--- config.mk ---
export PLATFORM = ihp-sg13g2
export DESIGN_NAME = ctrl_issue
export DESIGN_NICKNAME = d
export VERILOG_FILES = /design/src/rtl/ctrl_issue_pkg.sv /design/src/rtl/ctrl_issue_fifo.sv /design/src/rtl/ctrl_issue.sv
export SDC_FILE = /design/constraint.sdc
export NUM_CORES = 1
export LEC_CHECK = 0
export ABC_AREA = 1
export CAP_MARGIN = 5
export CORE_MARGIN = 20
export CORE_UTILIZATION = 36
export CTS_CLUSTER_DIAMETER = 120
export CTS_CLUSTER_SIZE = 5
export DETAILED_ROUTE_END_ITERATION = 10
export DONT_BUFFER_PORTS = 1
export GPL_TIMING_DRIVEN = 0
export PLACE_DENSITY = 0.59
export SYNTH_ARGS = -nofsm -noshare
export SYNTH_HDL_FRONTEND = slang
export SYNTH_SLANG_ARGS = --single-unit
export TNS_END_PERCENT = 20
--- constraint.sdc ---
create_clock -name clk -period 2.2 [get_ports clk]
set_input_delay 0.22 -clock clk [delete_from_list [all_inputs] [get_ports clk]]
set_output_delay 0.22 -clock clk [all_outputs]
set_load 0.05 [all_outputs]
--- src/rtl/ctrl_issue_pkg.sv ---
// Shared types, constants and width helper for the control-word issue stage.
package ctrl_issue_pkg;

   typedef enum logic {RUN = 1'b0, FLUSH = 1'b1} state_e;

   localparam logic [31:0] NOP_DEFAULT = 32'h0000_0000;

   // Bits needed to hold values 0..max_val, never less than one.
   function automatic int ctr_w(input int max_val);
      if (max_val < 2) begin
         return 1;
      end else begin
         return $clog2(max_val + 1);
      end
   endfunction

endpackage

--- src/rtl/ctrl_issue_fifo.sv ---
// Synchronous FIFO with synchronous clear; head is the oldest entry.
module ctrl_issue_fifo
   import ctrl_issue_pkg::*;
#(
   parameter int WIDTH = 32,
   parameter int DEPTH = 8
) (
   input  logic                        clk,
   input  logic                        rst,
   input  logic                        push_i,
   input  logic                        pop_i,
   input  logic                        clear_i,
   input  logic [WIDTH-1:0]            data_i,
   output logic [WIDTH-1:0]            head_o,
   output logic [ctr_w(DEPTH)-1:0]     count_o,
   output logic                        full_o,
   output logic                        empty_o
);
   localparam int PTR_W = $clog2(DEPTH);
   localparam int CNT_W = ctr_w(DEPTH);

   logic [WIDTH-1:0] mem_q [DEPTH];
   logic [PTR_W-1:0] wr_ptr_q, wr_ptr_d, rd_ptr_q, rd_ptr_d;
   logic [CNT_W-1:0] cnt_q, cnt_d;
   logic             push_ok_s, pop_ok_s;

   assign full_o    = (cnt_q == CNT_W'(DEPTH));
   assign empty_o   = (cnt_q == {CNT_W{1'b0}});
   assign push_ok_s = push_i && !full_o;
   assign pop_ok_s  = pop_i && !empty_o;
   assign head_o    = mem_q[rd_ptr_q];
   assign count_o   = cnt_q;

   // Pointer and occupancy next state; pointers wrap because DEPTH is a power of 2.
   always_comb begin
      wr_ptr_d = wr_ptr_q;
      rd_ptr_d = rd_ptr_q;
      cnt_d    = cnt_q;
      if (clear_i) begin
         wr_ptr_d = {PTR_W{1'b0}};
         rd_ptr_d = {PTR_W{1'b0}};
         cnt_d    = {CNT_W{1'b0}};
      end else begin
         if (push_ok_s) wr_ptr_d = wr_ptr_q + PTR_W'(1);
         else           wr_ptr_d = wr_ptr_q;
         if (pop_ok_s)  rd_ptr_d = rd_ptr_q + PTR_W'(1);
         else           rd_ptr_d = rd_ptr_q;
         case ({push_ok_s, pop_ok_s})
            2'b10:   cnt_d = cnt_q + CNT_W'(1);
            2'b01:   cnt_d = cnt_q - CNT_W'(1);
            default: cnt_d = cnt_q;
         endcase
      end
   end

   // Pointer and occupancy registers.
   always_ff @(posedge clk or posedge rst) begin
      if (rst) begin
         wr_ptr_q <= {PTR_W{1'b0}};
         rd_ptr_q <= {PTR_W{1'b0}};
         cnt_q    <= {CNT_W{1'b0}};
      end else begin
         wr_ptr_q <= wr_ptr_d;
         rd_ptr_q <= rd_ptr_d;
         cnt_q    <= cnt_d;
      end
   end

   // Storage array, written on accepted push.
   always_ff @(posedge clk) begin
      if (push_ok_s && !clear_i) begin
         mem_q[wr_ptr_q] <= data_i;
      end
   end

endmodule

--- src/rtl/ctrl_issue.sv ---
// Issue stage feeding the ctrl_arr delay line, with a shadow valid pipe for retire tracking.
// Optional issue throttling is enabled by defining CTRL_ISSUE_THROTTLE_EN.
module ctrl_issue
   import ctrl_issue_pkg::*;
#(
   parameter int               WIDTH    = 32,
   parameter int               DEPTH    = 8,
   parameter int               LENGTH   = 5,
   parameter logic [WIDTH-1:0] NOP_WORD = WIDTH'(NOP_DEFAULT)
`ifdef CTRL_ISSUE_THROTTLE_EN
   ,parameter int              ISSUE_GAP = 2
`endif
) (
   input  logic                         clk,
   input  logic                         rst,
   input  logic [WIDTH-1:0]             in_data,
   input  logic                         in_valid,
   output logic                         in_ready,
   input  logic                         hold,
   input  logic                         flush,
   output logic [WIDTH-1:0]             out,
   output logic                         out_vld,
   output logic                         retire,
   output logic [ctr_w(DEPTH)-1:0]      count,
   output logic [ctr_w(LENGTH+2)-1:0]   inflight,
   output logic                         idle
);
   localparam int CNT_W = ctr_w(DEPTH);
   localparam int IF_W  = ctr_w(LENGTH + 2);

   state_e           state_q, state_d;
   logic [WIDTH-1:0] out_q, out_d, head_s;
   logic             out_vld_q, out_vld_d;
   logic [LENGTH:0]  vpipe_q;
   logic [IF_W-1:0]  inflight_q, inflight_d;
   logic [CNT_W-1:0] count_s;
   logic             full_s, empty_s, flush_s, push_s, issue_s, gap_ok_s, dec_s;

   assign flush_s  = flush && (state_q == RUN);
   assign in_ready = !full_s && (state_q == RUN) && !rst;
   assign push_s   = in_valid && in_ready;
   assign issue_s  = (state_q == RUN) && !flush_s && !hold && !empty_s && gap_ok_s;
   assign dec_s    = vpipe_q[LENGTH] && (inflight_q != {IF_W{1'b0}});

   ctrl_issue_fifo #(
      .WIDTH (WIDTH),
      .DEPTH (DEPTH)
   ) u_fifo (
      .clk     (clk),
      .rst     (rst),
      .push_i  (push_s),
      .pop_i   (issue_s),
      .clear_i (flush_s),
      .data_i  (in_data),
      .head_o  (head_s),
      .count_o (count_s),
      .full_o  (full_s),
      .empty_o (empty_s)
   );

`ifdef CTRL_ISSUE_THROTTLE_EN
   localparam int GAP_W = ctr_w(ISSUE_GAP);
   logic [GAP_W-1:0] gap_q, gap_d;

   // Gap counter: reload on issue, count down to zero, cleared on flush.
   always_comb begin
      gap_d = gap_q;
      if (flush_s)                       gap_d = {GAP_W{1'b0}};
      else if (issue_s)                  gap_d = GAP_W'(ISSUE_GAP);
      else if (gap_q != {GAP_W{1'b0}})   gap_d = gap_q - GAP_W'(1);
      else                               gap_d = gap_q;
   end

   // Gap counter register.
   always_ff @(posedge clk or posedge rst) begin
      if (rst) gap_q <= {GAP_W{1'b0}};
      else     gap_q <= gap_d;
   end

   assign gap_ok_s = (gap_q == {GAP_W{1'b0}});
`else
   assign gap_ok_s = 1'b1;
`endif

   // FSM, issue word and in-flight counter next state.
   always_comb begin
      state_d = state_q;
      case (state_q)
         RUN: begin
            if (flush) state_d = FLUSH;
            else       state_d = RUN;
         end
         FLUSH: begin
            if (inflight_q == {IF_W{1'b0}}) state_d = RUN;
            else                            state_d = FLUSH;
         end
         default: state_d = RUN;
      endcase

      if (issue_s) begin
         out_d     = head_s;
         out_vld_d = 1'b1;
      end else begin
         out_d     = NOP_WORD;
         out_vld_d = 1'b0;
      end

      case ({issue_s, dec_s})
         2'b10:   inflight_d = inflight_q + IF_W'(1);
         2'b01:   inflight_d = inflight_q - IF_W'(1);
         default: inflight_d = inflight_q;
      endcase
   end

   // State, output word and shadow pipe registers.
   always_ff @(posedge clk or posedge rst) begin
      if (rst) begin
         state_q    <= RUN;
         out_q      <= NOP_WORD;
         out_vld_q  <= 1'b0;
         vpipe_q    <= {(LENGTH+1){1'b0}};
         inflight_q <= {IF_W{1'b0}};
      end else begin
         state_q    <= state_d;
         out_q      <= out_d;
         out_vld_q  <= out_vld_d;
         vpipe_q    <= {vpipe_q[LENGTH-1:0], out_vld_q};
         inflight_q <= inflight_d;
      end
   end

   assign out      = out_q;
   assign out_vld  = out_vld_q;
   assign retire   = vpipe_q[LENGTH];
   assign count    = count_s;
   assign inflight = inflight_q;
   assign idle     = (count_s == {CNT_W{1'b0}}) && (inflight_q == {IF_W{1'b0}}) && (state_q == RUN);

endmodule

==> summary.md, run 1 <==
| Metric | Value |
|---|---|
| Vias per inst | `roughly 5.8` |
| Number of buffers added by the clock tree synthesis step | `79` |
| Ranking of synthesized cells by instance count | `320 x o21ai_1, 309 x dfrbpq_1, 257 x nand2_1` |
| Via count | `around 11000` |
| Post-CTS clock slew at the launch and capture registers of the worst setup and hold paths | `~20 ps` |
| Reg-to-Reg End | `u_fifo.mem_q[1][19]` |
| Top layer used by detailed routing | `Metal5` |
| Worst endpoint required time | `~2500 ps` |
| CTS tree | `done` |
| Hold EP | `out_vld` |
| Later-pin clock latency in the skew report | `roughly 400 ps` |
| Worst slew margin | `83.2%` |
| Count of clock tree sinks | `around 310` |
| Number of fillers in the final layout | `around 4200` |
| Total leakage power | `roughly 2600 nW` |
| Ports | `80` |
| Summed negative setup slack over all endpoints | `0 ps` |
| Synth Flop Type | `dfrbpq_1` |
| Cell type with the largest total area after synthesis | `dfrbpq_1` |
| Placed Instances | `1838` |
| Antenna cells | `0` |
| DRC Markers | `0` |
| CP startpoint kind | `flop` |
| Share of the synthesized area in the top cell type | `58.6%` |
| Outcome | `finished, violations left` |
| Number of synthesis warnings | `1` |
| Synth area leaders | `dfrbpq_1 59%, o21ai_1 11%, nand2_1 7.2%` |
| Post-layout worst setup margin | `about 150 ps` |
| Number of distinct library cells after synthesis | `31` |
| Setup slack at placement | `-151 ps` |
| RR Startpoint | `u_fifo.count_o[1]` |
| Effective utilization at floorplan | `36.5%` |
| Hold Path Stages | `3` |
| Post-Syn Instances | `1476` |
| Cell row count | `70` |
| DRC marker count from the first detailed-route iteration | `520` |
| Wire length of the first global-routing pass | `89000 um` |
| Number of H-tree levels | `4` |
| Area of the multi-input gates | `~8600 um2` |
| Fraction of layout instances using a drive strength above 1 | `under 10%` |
| Total half-perimeter wirelength after legalization and detailed placement | `~46000 um` |
| RD Place Congestion | `about 0.48` |
| Metal4 layer wire length in the routed design | `roughly 1900 um` |
| Antenna-violating nets left | `0` |
| Final hold vios | `0` |
| Cell with the most instances after synthesis | `o21ai_1` |
| Max_cap viols | `0` |
| Horizontal die dimension | `between 300 and 400 um` |
| Final worst hold slack | `about 57 ps` |
| Via count of the first global-routing pass | `~12000` |
| Cell chosen for the clock root | `buf_8` |
| Routed Metal3 length | `28400 um` |
| Power per Cell Area | `approximately 470 nW/um2` |
| Mean Syn Cell Area | `about 17 um2` |
| Number of setup buffers added after CTS | `0` |
| Register-to-register setup slack | `around 150 ps` |
| Number of synthesized register bits | `309` |
| Die height | `308 um` |
| Initial antenna violation count | `0` |
| Total global routing track utilization | `between 8 and 9%` |
| Worst Clk Skew | `7.43 ps` |
| Unrepaired setup endpoints after global routing | `no` |
| Core outline area | `70700 um2` |
| Endpoint kind of the worst setup timing path | `flop` |
| Arrival @ worst endpoint | `between 2000 and 2500 ps` |
| Number of max-fanout violations in the final report | `1` |
| Number of pins exceeding their max-slew limit in the final report | `0` |
| Slew at the pin closest to its max-slew limit | `about 420 ps` |
| Total of buffers placed on input and output ports | `0` |
| Highest ir drop seen on vdd | `between 10000 and 15000 uV` |
| Num tapcells | `0` |
| Metal2 Wirelength | `30300 um` |
| Startpoint of the tightest hold check path | `hold` |
| Hold Path Class | `in2reg` |
| Cell area after technology mapping | `25800 um2` |
| Violated checks | `max-fanout violations` |
| Iteration count of the initial detailed-routing pass | `5` |
| Hold buffers post-CTS | `0` |
| Overflow left after global routing | `0` |
| Sequential cell area | `about 15000 um2` |
| Final Cycle Share | `between 90% and 100%` |
| Die Area | `about 95000 um2` |
| Post-route non-filler standard cell count | `between 1500 and 2000` |
| Count of nets after finishing | `1956` |
| Bufs on Longest Clock Path | `3` |
| Startpoint-to-endpoint class of the critical path | `reg2reg` |
| Maximum number of pins on one net before global-route repair | `17` |
| Achievable clock frequency | `a little under 500 MHz` |
| Detailed-route wire length | `60600 um` |
| Final period demand of the worst path | `2050 ps` |
| Synthesis-to-finish area growth | `24.4%` |
| Finish-stage setup viols | `0` |
| Sequential fraction of the synthesis area | `about three fifths` |
| CP max FO | `8` |
| Register-to-Register Path Depth | `13` |
| Routed wirelength normalized by instance count | `around 32 um` |
flip-flops by register name, indices dropped and copies added, names as in the netlist:
name and count:
inflight 3, out 32, out_vld 1, state_q 1, u_fifo.count_o 4, u_fifo.mem_q 256
u_fifo.rd_ptr_q 3, u_fifo.wr_ptr_q 3, vpipe_q 6
cell families (layout without fill, tap and decap cells):
logic type	after synthesis	count (layout)	synth area share, %
other	1	256	0.0281
buffers and inverters	224	413	8.08
XOR/XNOR	5	5	0.281
AND/OR/NAND/NOR	425	425	13.2
flip-flops	309	309	58.6
AO/OA/AOI/OAI	478	478	17.4
multiplexers	34	34	2.39
per-layer routing:
layer	global-route usage, %	vias up
Metal1	-	5780
Metal2	19.5	5143
Metal3	14.3	224
Metal4	0.248	5
Metal5	0	-
worst max-delay path by stage:
stage	slack, ps	endpoint	from	cells past startpoint
floorplan	810	u_fifo.mem_q[1][0]	u_fifo.count_o[0]	11
global placement	190	out[17]	rst	1
detailed placement	-150	u_fifo.mem_q[3][25]	u_fifo.count_o[0]	13
CTS	50	u_fifo.mem_q[3][19]	u_fifo.count_o[0]	13
global route	0.3	u_fifo.mem_q[3][19]	u_fifo.count_o[1]	13
finish	150	u_fifo.mem_q[1][19]	u_fifo.count_o[1]	13
placed cells by master (no fill, tap or decap), types with 2 or more instances in the layout:
master / count
nor3_1: 4
buf_16: 92
inv_1: 117
buf_1: 145
a21o_1: 31
nand4_1: 2
buf_4: 16
inv_2: 2
and2_1: 2
nand2b_1: 70
mux2_1: 34
dfrbpq_1: 308
a221oi_1: 2
tiehi: 256
o21ai_1: 320
nand3_1: 39
nand2_2: 19
nand2_1: 257
nor2_2: 5
a22oi_1: 18
a21oi_1: 107
buf_2: 37
buf_8: 3
nor2_1: 23
xnor2_1: 4
where the power goes:
group,switching (mW),internal (mW)
Combinational,0.119,0.00687
Sequential,0.00259,7.61
Clock,2.13,5.30
Total,2.25,12.9
layout make-up:
class / instances / share of cell area [%]
Sequential cell: 309 / 47.2
Tie cell: 256 / 5.79
Inverter: 119 / 2.05
Buffer: 105 / 4.45
Clock inverter: 1 / 0.0170
Multi-Input combinational cell: 942 / 26.7
Timing Repair Buffer: 107 / 2.44
Clock buffer: 81 / 11.4
worst max-delay path, stage by stage, from the launching register on:
cell and delay, ps:
dfrbpq_1 360, nor2_2 100, nand2_2 50, nand3_1 90
buf_4 110, nor2_2 120, inv_4 50, nor2_2 80
nand3_1 120, buf_8 110, buf_2 220, buf_16 140
buf_1 200, o21ai_1 140
metrics by stage:
step	power [mW]	utilization, %	area, um2
6_report	15.2	45.4	32100
5_1_grt	15.5	45.4	32100
4_1_cts	15.2	45.4	32100
3_5_place_dp	7.79	40.2	28400
3_3_place_gp	7.79	39.1	27700
2_1_floorplan	7.76	-	27700
timing repair:
item / CTS / global route
gates resized for setup: 2 / 2
pin swaps: 0 / 0
cloned: 0 / 0
setup endpoints to repair: 56 / 34
Power figures use the tool's default switching activity.
==> run 2: changes to the inputs <==
Settings changed: CORE_UTILIZATION 36 to 67, PLACE_DENSITY 0.59 to 0.95.
==> summary.md, run 2 (synthesized netlist as in run 1, its figures left out) <==
| Metric | Value |
|---|---|
| Outcome | `finished, violations left` |
| Violated checks | `max-fanout violations` |
| Achievable clock frequency | `between 400 and 500 MHz` |
| CP startpoint kind | `flop` |
| Final core utilization | `85.1%` |
| Synthesis-to-finish area growth | `24.4%` |
| Cell row count | `51` |
| Sequential share of power | `roughly half` |
| Worst slew margin | `84.5%` |
| Via count | `between 10000 and 15000` |
| Gate power share | `under 10%` |
| Metal2 Wirelength | `between 30000 and 40000 um` |
| RD Place Congestion | `~0.48` |
| Endpoint kind of the worst setup timing path | `flop` |
| Critical path cell sequence | `buf_1 > inv_1 > nor2_1 > buf_2 > buf_1 > buf_1 > buf_1 > o21ai_1 > a21oi_1 > nor2_1 > a21oi_1` |
| Highest-delay cell along the critical path | `buf_1` |
| Wire length of the first global-routing pass | `between 100000 and 150000 um` |
| Antenna-violating nets left | `0` |
| Register-to-Register Path Depth | `11` |
| Iteration count of the initial detailed-routing pass | `5` |
| Num tapcells | `0` |
| Number of pins exceeding their max-slew limit in the final report | `0` |
| Total of buffers placed on input and output ports | `0` |
| Worst endpoint required time | `between 2000 and 2500 ps` |
| Internal power component | `about 13 mW` |
| Bufs on Longest Clock Path | `3` |
| Detailed-route wire length | `between 70000 and 80000 um` |
| Routed wirelength normalized by instance count | `39.0 um` |
| Count of nets after finishing | `1956` |
| Metal4 layer wire length in the routed design | `13300 um` |
| Effective utilization at floorplan | `about two thirds` |
| Antenna cells | `0` |
| Total power | `between 15 and 20 mW` |
| Total leakage power | `666 nW` |
| Initial antenna violation count | `0` |
| Final hold vios | `0` |
| Overflow left after global routing | `0` |
| Final instance area | `~32000 um2` |
| Register-to-register setup slack | `around 130 ps` |
| Maximum number of pins on one net before global-route repair | `17` |
| Max reg flops | `256` |
| Register containing the most flip-flops in the final layout | `u_fifo.mem_q` |
| Horizontal die dimension | `around 240 um` |
| Die Area | `55800 um2` |
| CP max FO | `8` |
| Start point of the critical path | `u_fifo.rd_ptr_q[0]` |
| Power per Cell Area | `between 400 and 500 nW/um2` |
| Final Cycle Share | `a little over nine tenths` |
| Clock network fraction of design power | `around 50%` |
| Switching share of power | `roughly 15%` |
| Reg-to-Reg End | `out[17]` |
| Worst Clk Skew | `~7.4 ps` |
| Startpoint-to-endpoint class of the critical path | `reg2reg` |
| Ports | `80` |
| Total global routing track utilization | `between 10% and 20%` |
| Post-CTS clock slew at the launch and capture registers of the worst setup and hold paths | `approximately 20 ps` |
| Instance area after placement | `around 28000 um2` |
| Crit path buf inv count | `6` |
| Hold EP | `out_vld` |
| Number of buffers added by the clock tree synthesis step | `between 70 and 80` |
| Summed negative setup slack over all endpoints | `0 ps` |
| Vias per inst | `around 7.4` |
| Most common cell after layout, fill and taps aside | `o21ai_1` |
| Final period demand of the worst path | `between 2000 and 2500 ps` |
| Finish-stage setup viols | `0` |
| Arrival @ worst endpoint | `between 2000 and 2500 ps` |
| Cell chosen for the clock root | `buf_8` |
| Max_cap viols | `0` |
| Slew at the pin closest to its max-slew limit | `a little under 400 ps` |
| Hold Path Stages | `3` |
| Core outline area | `around 38000 um2` |
| Routed Metal3 length | `around 28000 um` |
| CTS tree | `done` |
| Later-pin clock latency in the skew report | `~400 ps` |
| Number of setup buffers added after CTS | `0` |
| RR Startpoint | `u_fifo.rd_ptr_q[0]` |
| DRC Markers | `0` |
| Count of clock tree sinks | `between 300 and 400` |
| Highest ir drop seen on vdd | `16000 uV` |
| Cell type with the highest occurrence count on the critical path | `buf_1` |
| Fraction of layout instances using a drive strength above 1 | `9.27%` |
| Number of H-tree levels | `4` |
| Switching pwr | `around 2.4 mW` |
| Via count of the first global-routing pass | `about 13000` |
| Delay of the slowest critical-path stage | `between 300 and 400 ps` |
| Unrepaired setup endpoints after global routing | `no` |
| Die height | `236 um` |
| Most frequent cells in the layout | `320 x o21ai_1, 305 x dfrbpq_1, 257 x nand2_1, 256 x tiehi, 146 x buf_1` |
| DRC marker count from the first detailed-route iteration | `~1800` |
| Total half-perimeter wirelength after legalization and detailed placement | `roughly 45000 um` |
| Number of max-fanout violations in the final report | `1` |
| Hold Path Class | `in2reg` |
| Cell family with the largest share of critical-path delay | `buffers and inverters` |
| Startpoint of the tightest hold check path | `hold` |
| Hold buffers post-CTS | `0` |
run 2: cell types whose count changed in the layout (fill, tap and decap cells not counted):
cell	before	now
buf_2	37	35
buf_1	145	146
dfrbpq_2	1	4
dfrbpq_1	308	305
buf_4	16	17
run 2: timing repair:
| action | in CTS | in global routing |
|---|---|---|
| resized for setup | 3 | 4 |
| cloned | 0 | 0 |
| endpoints found under the hold margin | 0 | 0 |
| endpoints found under the setup margin | 56 | 15 |
run 2: layout make-up:
| type | instances | area (um2) |
|---|---|---|
| inverters | 119 | 657 |
| clock inverters | 1 | 5.44 |
| flip-flops and latches | 309 | 15100 |
| plain buffers | 105 | 1430 |
| clock buffers | 81 | 3650 |
| fillers | 1004 | 5640 |
| repair buffers | 107 | 786 |
| tie cells | 256 | 1860 |
| multi-input cells | 942 | 8580 |
run 2: worst reg2reg max path, stage by stage (launching register included):
cell,delay [ps]
dfrbpq_1,170
buf_1,170
inv_1,110
nor2_1,80
buf_2,100
buf_1,220
buf_1,220
buf_1,310
o21ai_1,130
a21oi_1,200
nor2_1,90
a21oi_1,130
run 2: worst max path at each step:
stage | end | slack [ps] | cells after the start
after floorplan | u_fifo.mem_q[1][0] | 810 | 11
after global placement | out[17] | 400 | 1
after detailed placement | u_fifo.mem_q[3][21] | -120 | 13
after CTS | u_fifo.mem_q[3][13] | 40 | 13
after global routing | u_fifo.mem_q[7][21] | 90 | 13
final | out[17] | 130 | 11
run 2: metrics by stage:
stage,cells,setup WS [ps],hold slack (ps)
2_1_floorplan,1731,806,184
3_3_place_gp,1731,399,185
3_5_place_dp,1838,-116,184
4_1_cts,1920,35.1,25.4
5_1_grt,1920,85.3,28.1
6_report,1920,129,63.6
run 2: power groups by stage:
stage / Clock (mW) / Sequential [mW] / Combinational, mW
after floorplan: 0 / 7.67 / 0.0879
after global placement: 0 / 7.67 / 0.107
after detailed placement: 0 / 7.67 / 0.116
after CTS: 7.44 / 7.62 / 0.120
after global routing: 7.68 / 7.61 / 0.159
final: 7.52 / 7.62 / 0.147
run 2: layer usage:
| metal | global-route usage (%) | share of wire, % | up-vias |
|---|---|---|---|
| Metal1 | - | - | 5793 |
| Metal2 | 45.0 | 44 | 6616 |
| Metal3 | 23.3 | 37 | 1673 |
| Metal4 | 4.76 | 18 | 53 |
| Metal5 | 0.0501 | 0.45 | - |
==> run 3: changes to the inputs <==
Clock period 2.2 ns to 2.7 ns, I/O delays scaled along.
==> summary.md, run 3 (synthesized netlist as in run 1, its figures left out) <==
| Metric | Value |
|---|---|
| Post-CTS clock slew at the launch and capture registers of the worst setup and hold paths | `approximately 20 ps` |
| Summed negative setup slack over all endpoints | `0 ps` |
| DRC Markers | `0` |
| Num tapcells | `0` |
| Total of cells resized after clock tree synthesis | `0` |
| Endpoint kind of the worst setup timing path | `flop` |
| RD Place Congestion | `0.483` |
| RR Startpoint | `u_fifo.count_o[0]` |
| Crit path buf inv count | `6` |
| Total global routing track utilization | `17.5%` |
| Wire length of the first global-routing pass | `109000 um` |
| Synthesis-to-finish area growth | `24.3%` |
| Cell family with the largest share of critical-path delay | `buffers and inverters` |
| Number of buffers added by the clock tree synthesis step | `79` |
| Later-pin clock latency in the skew report | `around 400 ps` |
| Cell chosen for the clock root | `buf_8` |
| Total of buffers placed on input and output ports | `0` |
| Register-to-register setup slack | `roughly 290 ps` |
| Hold buffers post-CTS | `0` |
| Ports | `80` |
| Core outline area | `between 30000 and 40000 um2` |
| Worst slew margin | `roughly 75%` |
| CP startpoint kind | `flop` |
| Vias per inst | `approximately 7.3` |
| Post-layout worst setup margin | `289 ps` |
| Final period demand of the worst path | `around 2400 ps` |
| DRC marker count from the first detailed-route iteration | `~1800` |
| Bufs on Longest Clock Path | `3` |
| Routed wirelength normalized by instance count | `about 40 um` |
| Number of H-tree levels | `4` |
| Routed Metal3 length | `approximately 28000 um` |
| Capturing instance or port of the critical path | `u_fifo.mem_q[3][13]` |
| Total power | `12.5 mW` |
| Unrepaired setup endpoints after global routing | `no` |
| Violated checks | `max-fanout violations` |
| Metal2 Wirelength | `roughly 33000 um` |
| Final worst hold slack | `about 110 ps` |
| Start point of the critical path | `u_fifo.count_o[0]` |
| Number of setup buffers added after CTS | `0` |
| Outcome | `finished, violations left` |
| Register-to-Register Path Depth | `13` |
| Instance count on the critical path | `13` |
| Antenna-violating nets left | `0` |
| CTS tree | `done` |
| Maximum number of pins on one net before global-route repair | `17` |
| Worst endpoint required time | `between 2000 and 3000 ps` |
| Startpoint-to-endpoint class of the critical path | `reg2reg` |
| Count of clock tree sinks | `~310` |
| Final hold vios | `0` |
| Via count of the first global-routing pass | `around 13000` |
| Iteration count of the initial detailed-routing pass | `5` |
| Power per Cell Area | `388 nW/um2` |
| Worst Clk Skew | `7.83 ps` |
| Finish-stage setup viols | `0` |
| Register containing the most flip-flops in the final layout | `u_fifo.mem_q` |
| Delay of the slowest critical-path stage | `390 ps` |
| Arrival @ worst endpoint | `~2600 ps` |
| Number of max-fanout violations in the final report | `1` |
| Total half-perimeter wirelength after legalization and detailed placement | `between 40000 and 50000 um` |
| Final Cycle Share | `89.3%` |
| Most common cell after layout, fill and taps aside | `o21ai_1` |
| Highest-delay cell along the critical path | `dfrbpq_1` |
| Antenna cells | `0` |
| Effective utilization at floorplan | `about two thirds` |
| Max_cap viols | `0` |
| Total leakage power | `~670 nW` |
| Count of nets after finishing | `between 1500 and 2000` |
| Most frequent cells in the layout | `320 x o21ai_1, 309 x dfrbpq_1, 257 x nand2_1, 256 x tiehi, 148 x buf_1` |
| Reg-to-Reg End | `u_fifo.mem_q[3][13]` |
| Final core utilization | `a little under nine tenths` |
| Die height | `236 um` |
| Die Area | `55800 um2` |
| Highest ir drop seen on vdd | `roughly 13000 uV` |
| Metal4 layer wire length in the routed design | `between 10000 and 15000 um` |
| Hold Path Class | `in2reg` |
| Overflow left after global routing | `0` |
| Via count | `~14000` |
| Initial antenna violation count | `0` |
| CP max FO | `8` |
| Critical path cell sequence | `nor2_2 > nand2_2 > nand3_1 > buf_4 > nor2_2 > inv_4 > nor2_2 > nand3_1 > buf_8 > buf_1 > buf_16 > buf_1 > o21ai_1` |
| Achievable clock frequency | `approximately 410 MHz` |
| Slew at the pin closest to its max-slew limit | `between 600 and 700 ps` |
| Number of pins exceeding their max-slew limit in the final report | `0` |
| Max reg flops | `around 260` |
| Cell type with the highest occurrence count on the critical path | `nor2_2` |
| Setup slack at placement | `~380 ps` |
| Cell row count | `51` |
| Horizontal die dimension | `between 200 and 250 um` |
| Fraction of layout instances using a drive strength above 1 | `between 8 and 9%` |
| Detailed-route wire length | `around 75000 um` |
-- run 3: stage by stage --
step	std cells	area [um2]
6_report	1920	32100
5_1_grt	1920	32100
4_1_cts	1920	32100
3_5_place_dp	1838	28400
3_3_place_gp	1731	27700
2_1_floorplan	1731	27700
-- run 3: worst min-delay path by stage --
stage               start          to  cells after the start
2_1_floorplan  vpipe_q[0]  vpipe_q[1]                      0
3_3_place_gp   vpipe_q[4]  vpipe_q[5]                      0
3_5_place_dp   vpipe_q[4]  vpipe_q[5]                      0
4_1_cts              hold     out_vld                      3
5_1_grt              hold     out_vld                      3
6_report             hold     out_vld                      3
-- run 3: area by class of cell --
type                            instances  area, um2
Timing Repair Buffer                  107        777
Fill cell                            1008       5650
Inverter                              119        657
Multi-Input combinational cell        942       8580
Clock inverter                          1       5.44
Buffer                                105       1430
Clock buffer                           81       3650
Sequential cell                       309      15100
Tie cell                              256       1860
-- run 3: metal layers --
layer | vias up | share of wire (%) | global-route usage [%]
Metal1 | 5790 | - | -
Metal2 | 6594 | 44 | 45.0
Metal3 | 1651 | 37 | 23.3
Metal4 | 61 | 18 | 4.76
Metal5 | - | 0.56 | 0.0501
-- run 3: worst min-delay path: cells and delay by family --
family / cells / cell delay (ps)
buffers and inverters: 1 / 100
and+or+nand+nor: 2 / 100
-- run 3: power breakdown --
part           internal (mW)  switching (mW)  total, mW
clock network           4.32            1.81       6.13
logic                0.00557           0.114      0.120
registers               6.20         0.00201       6.20
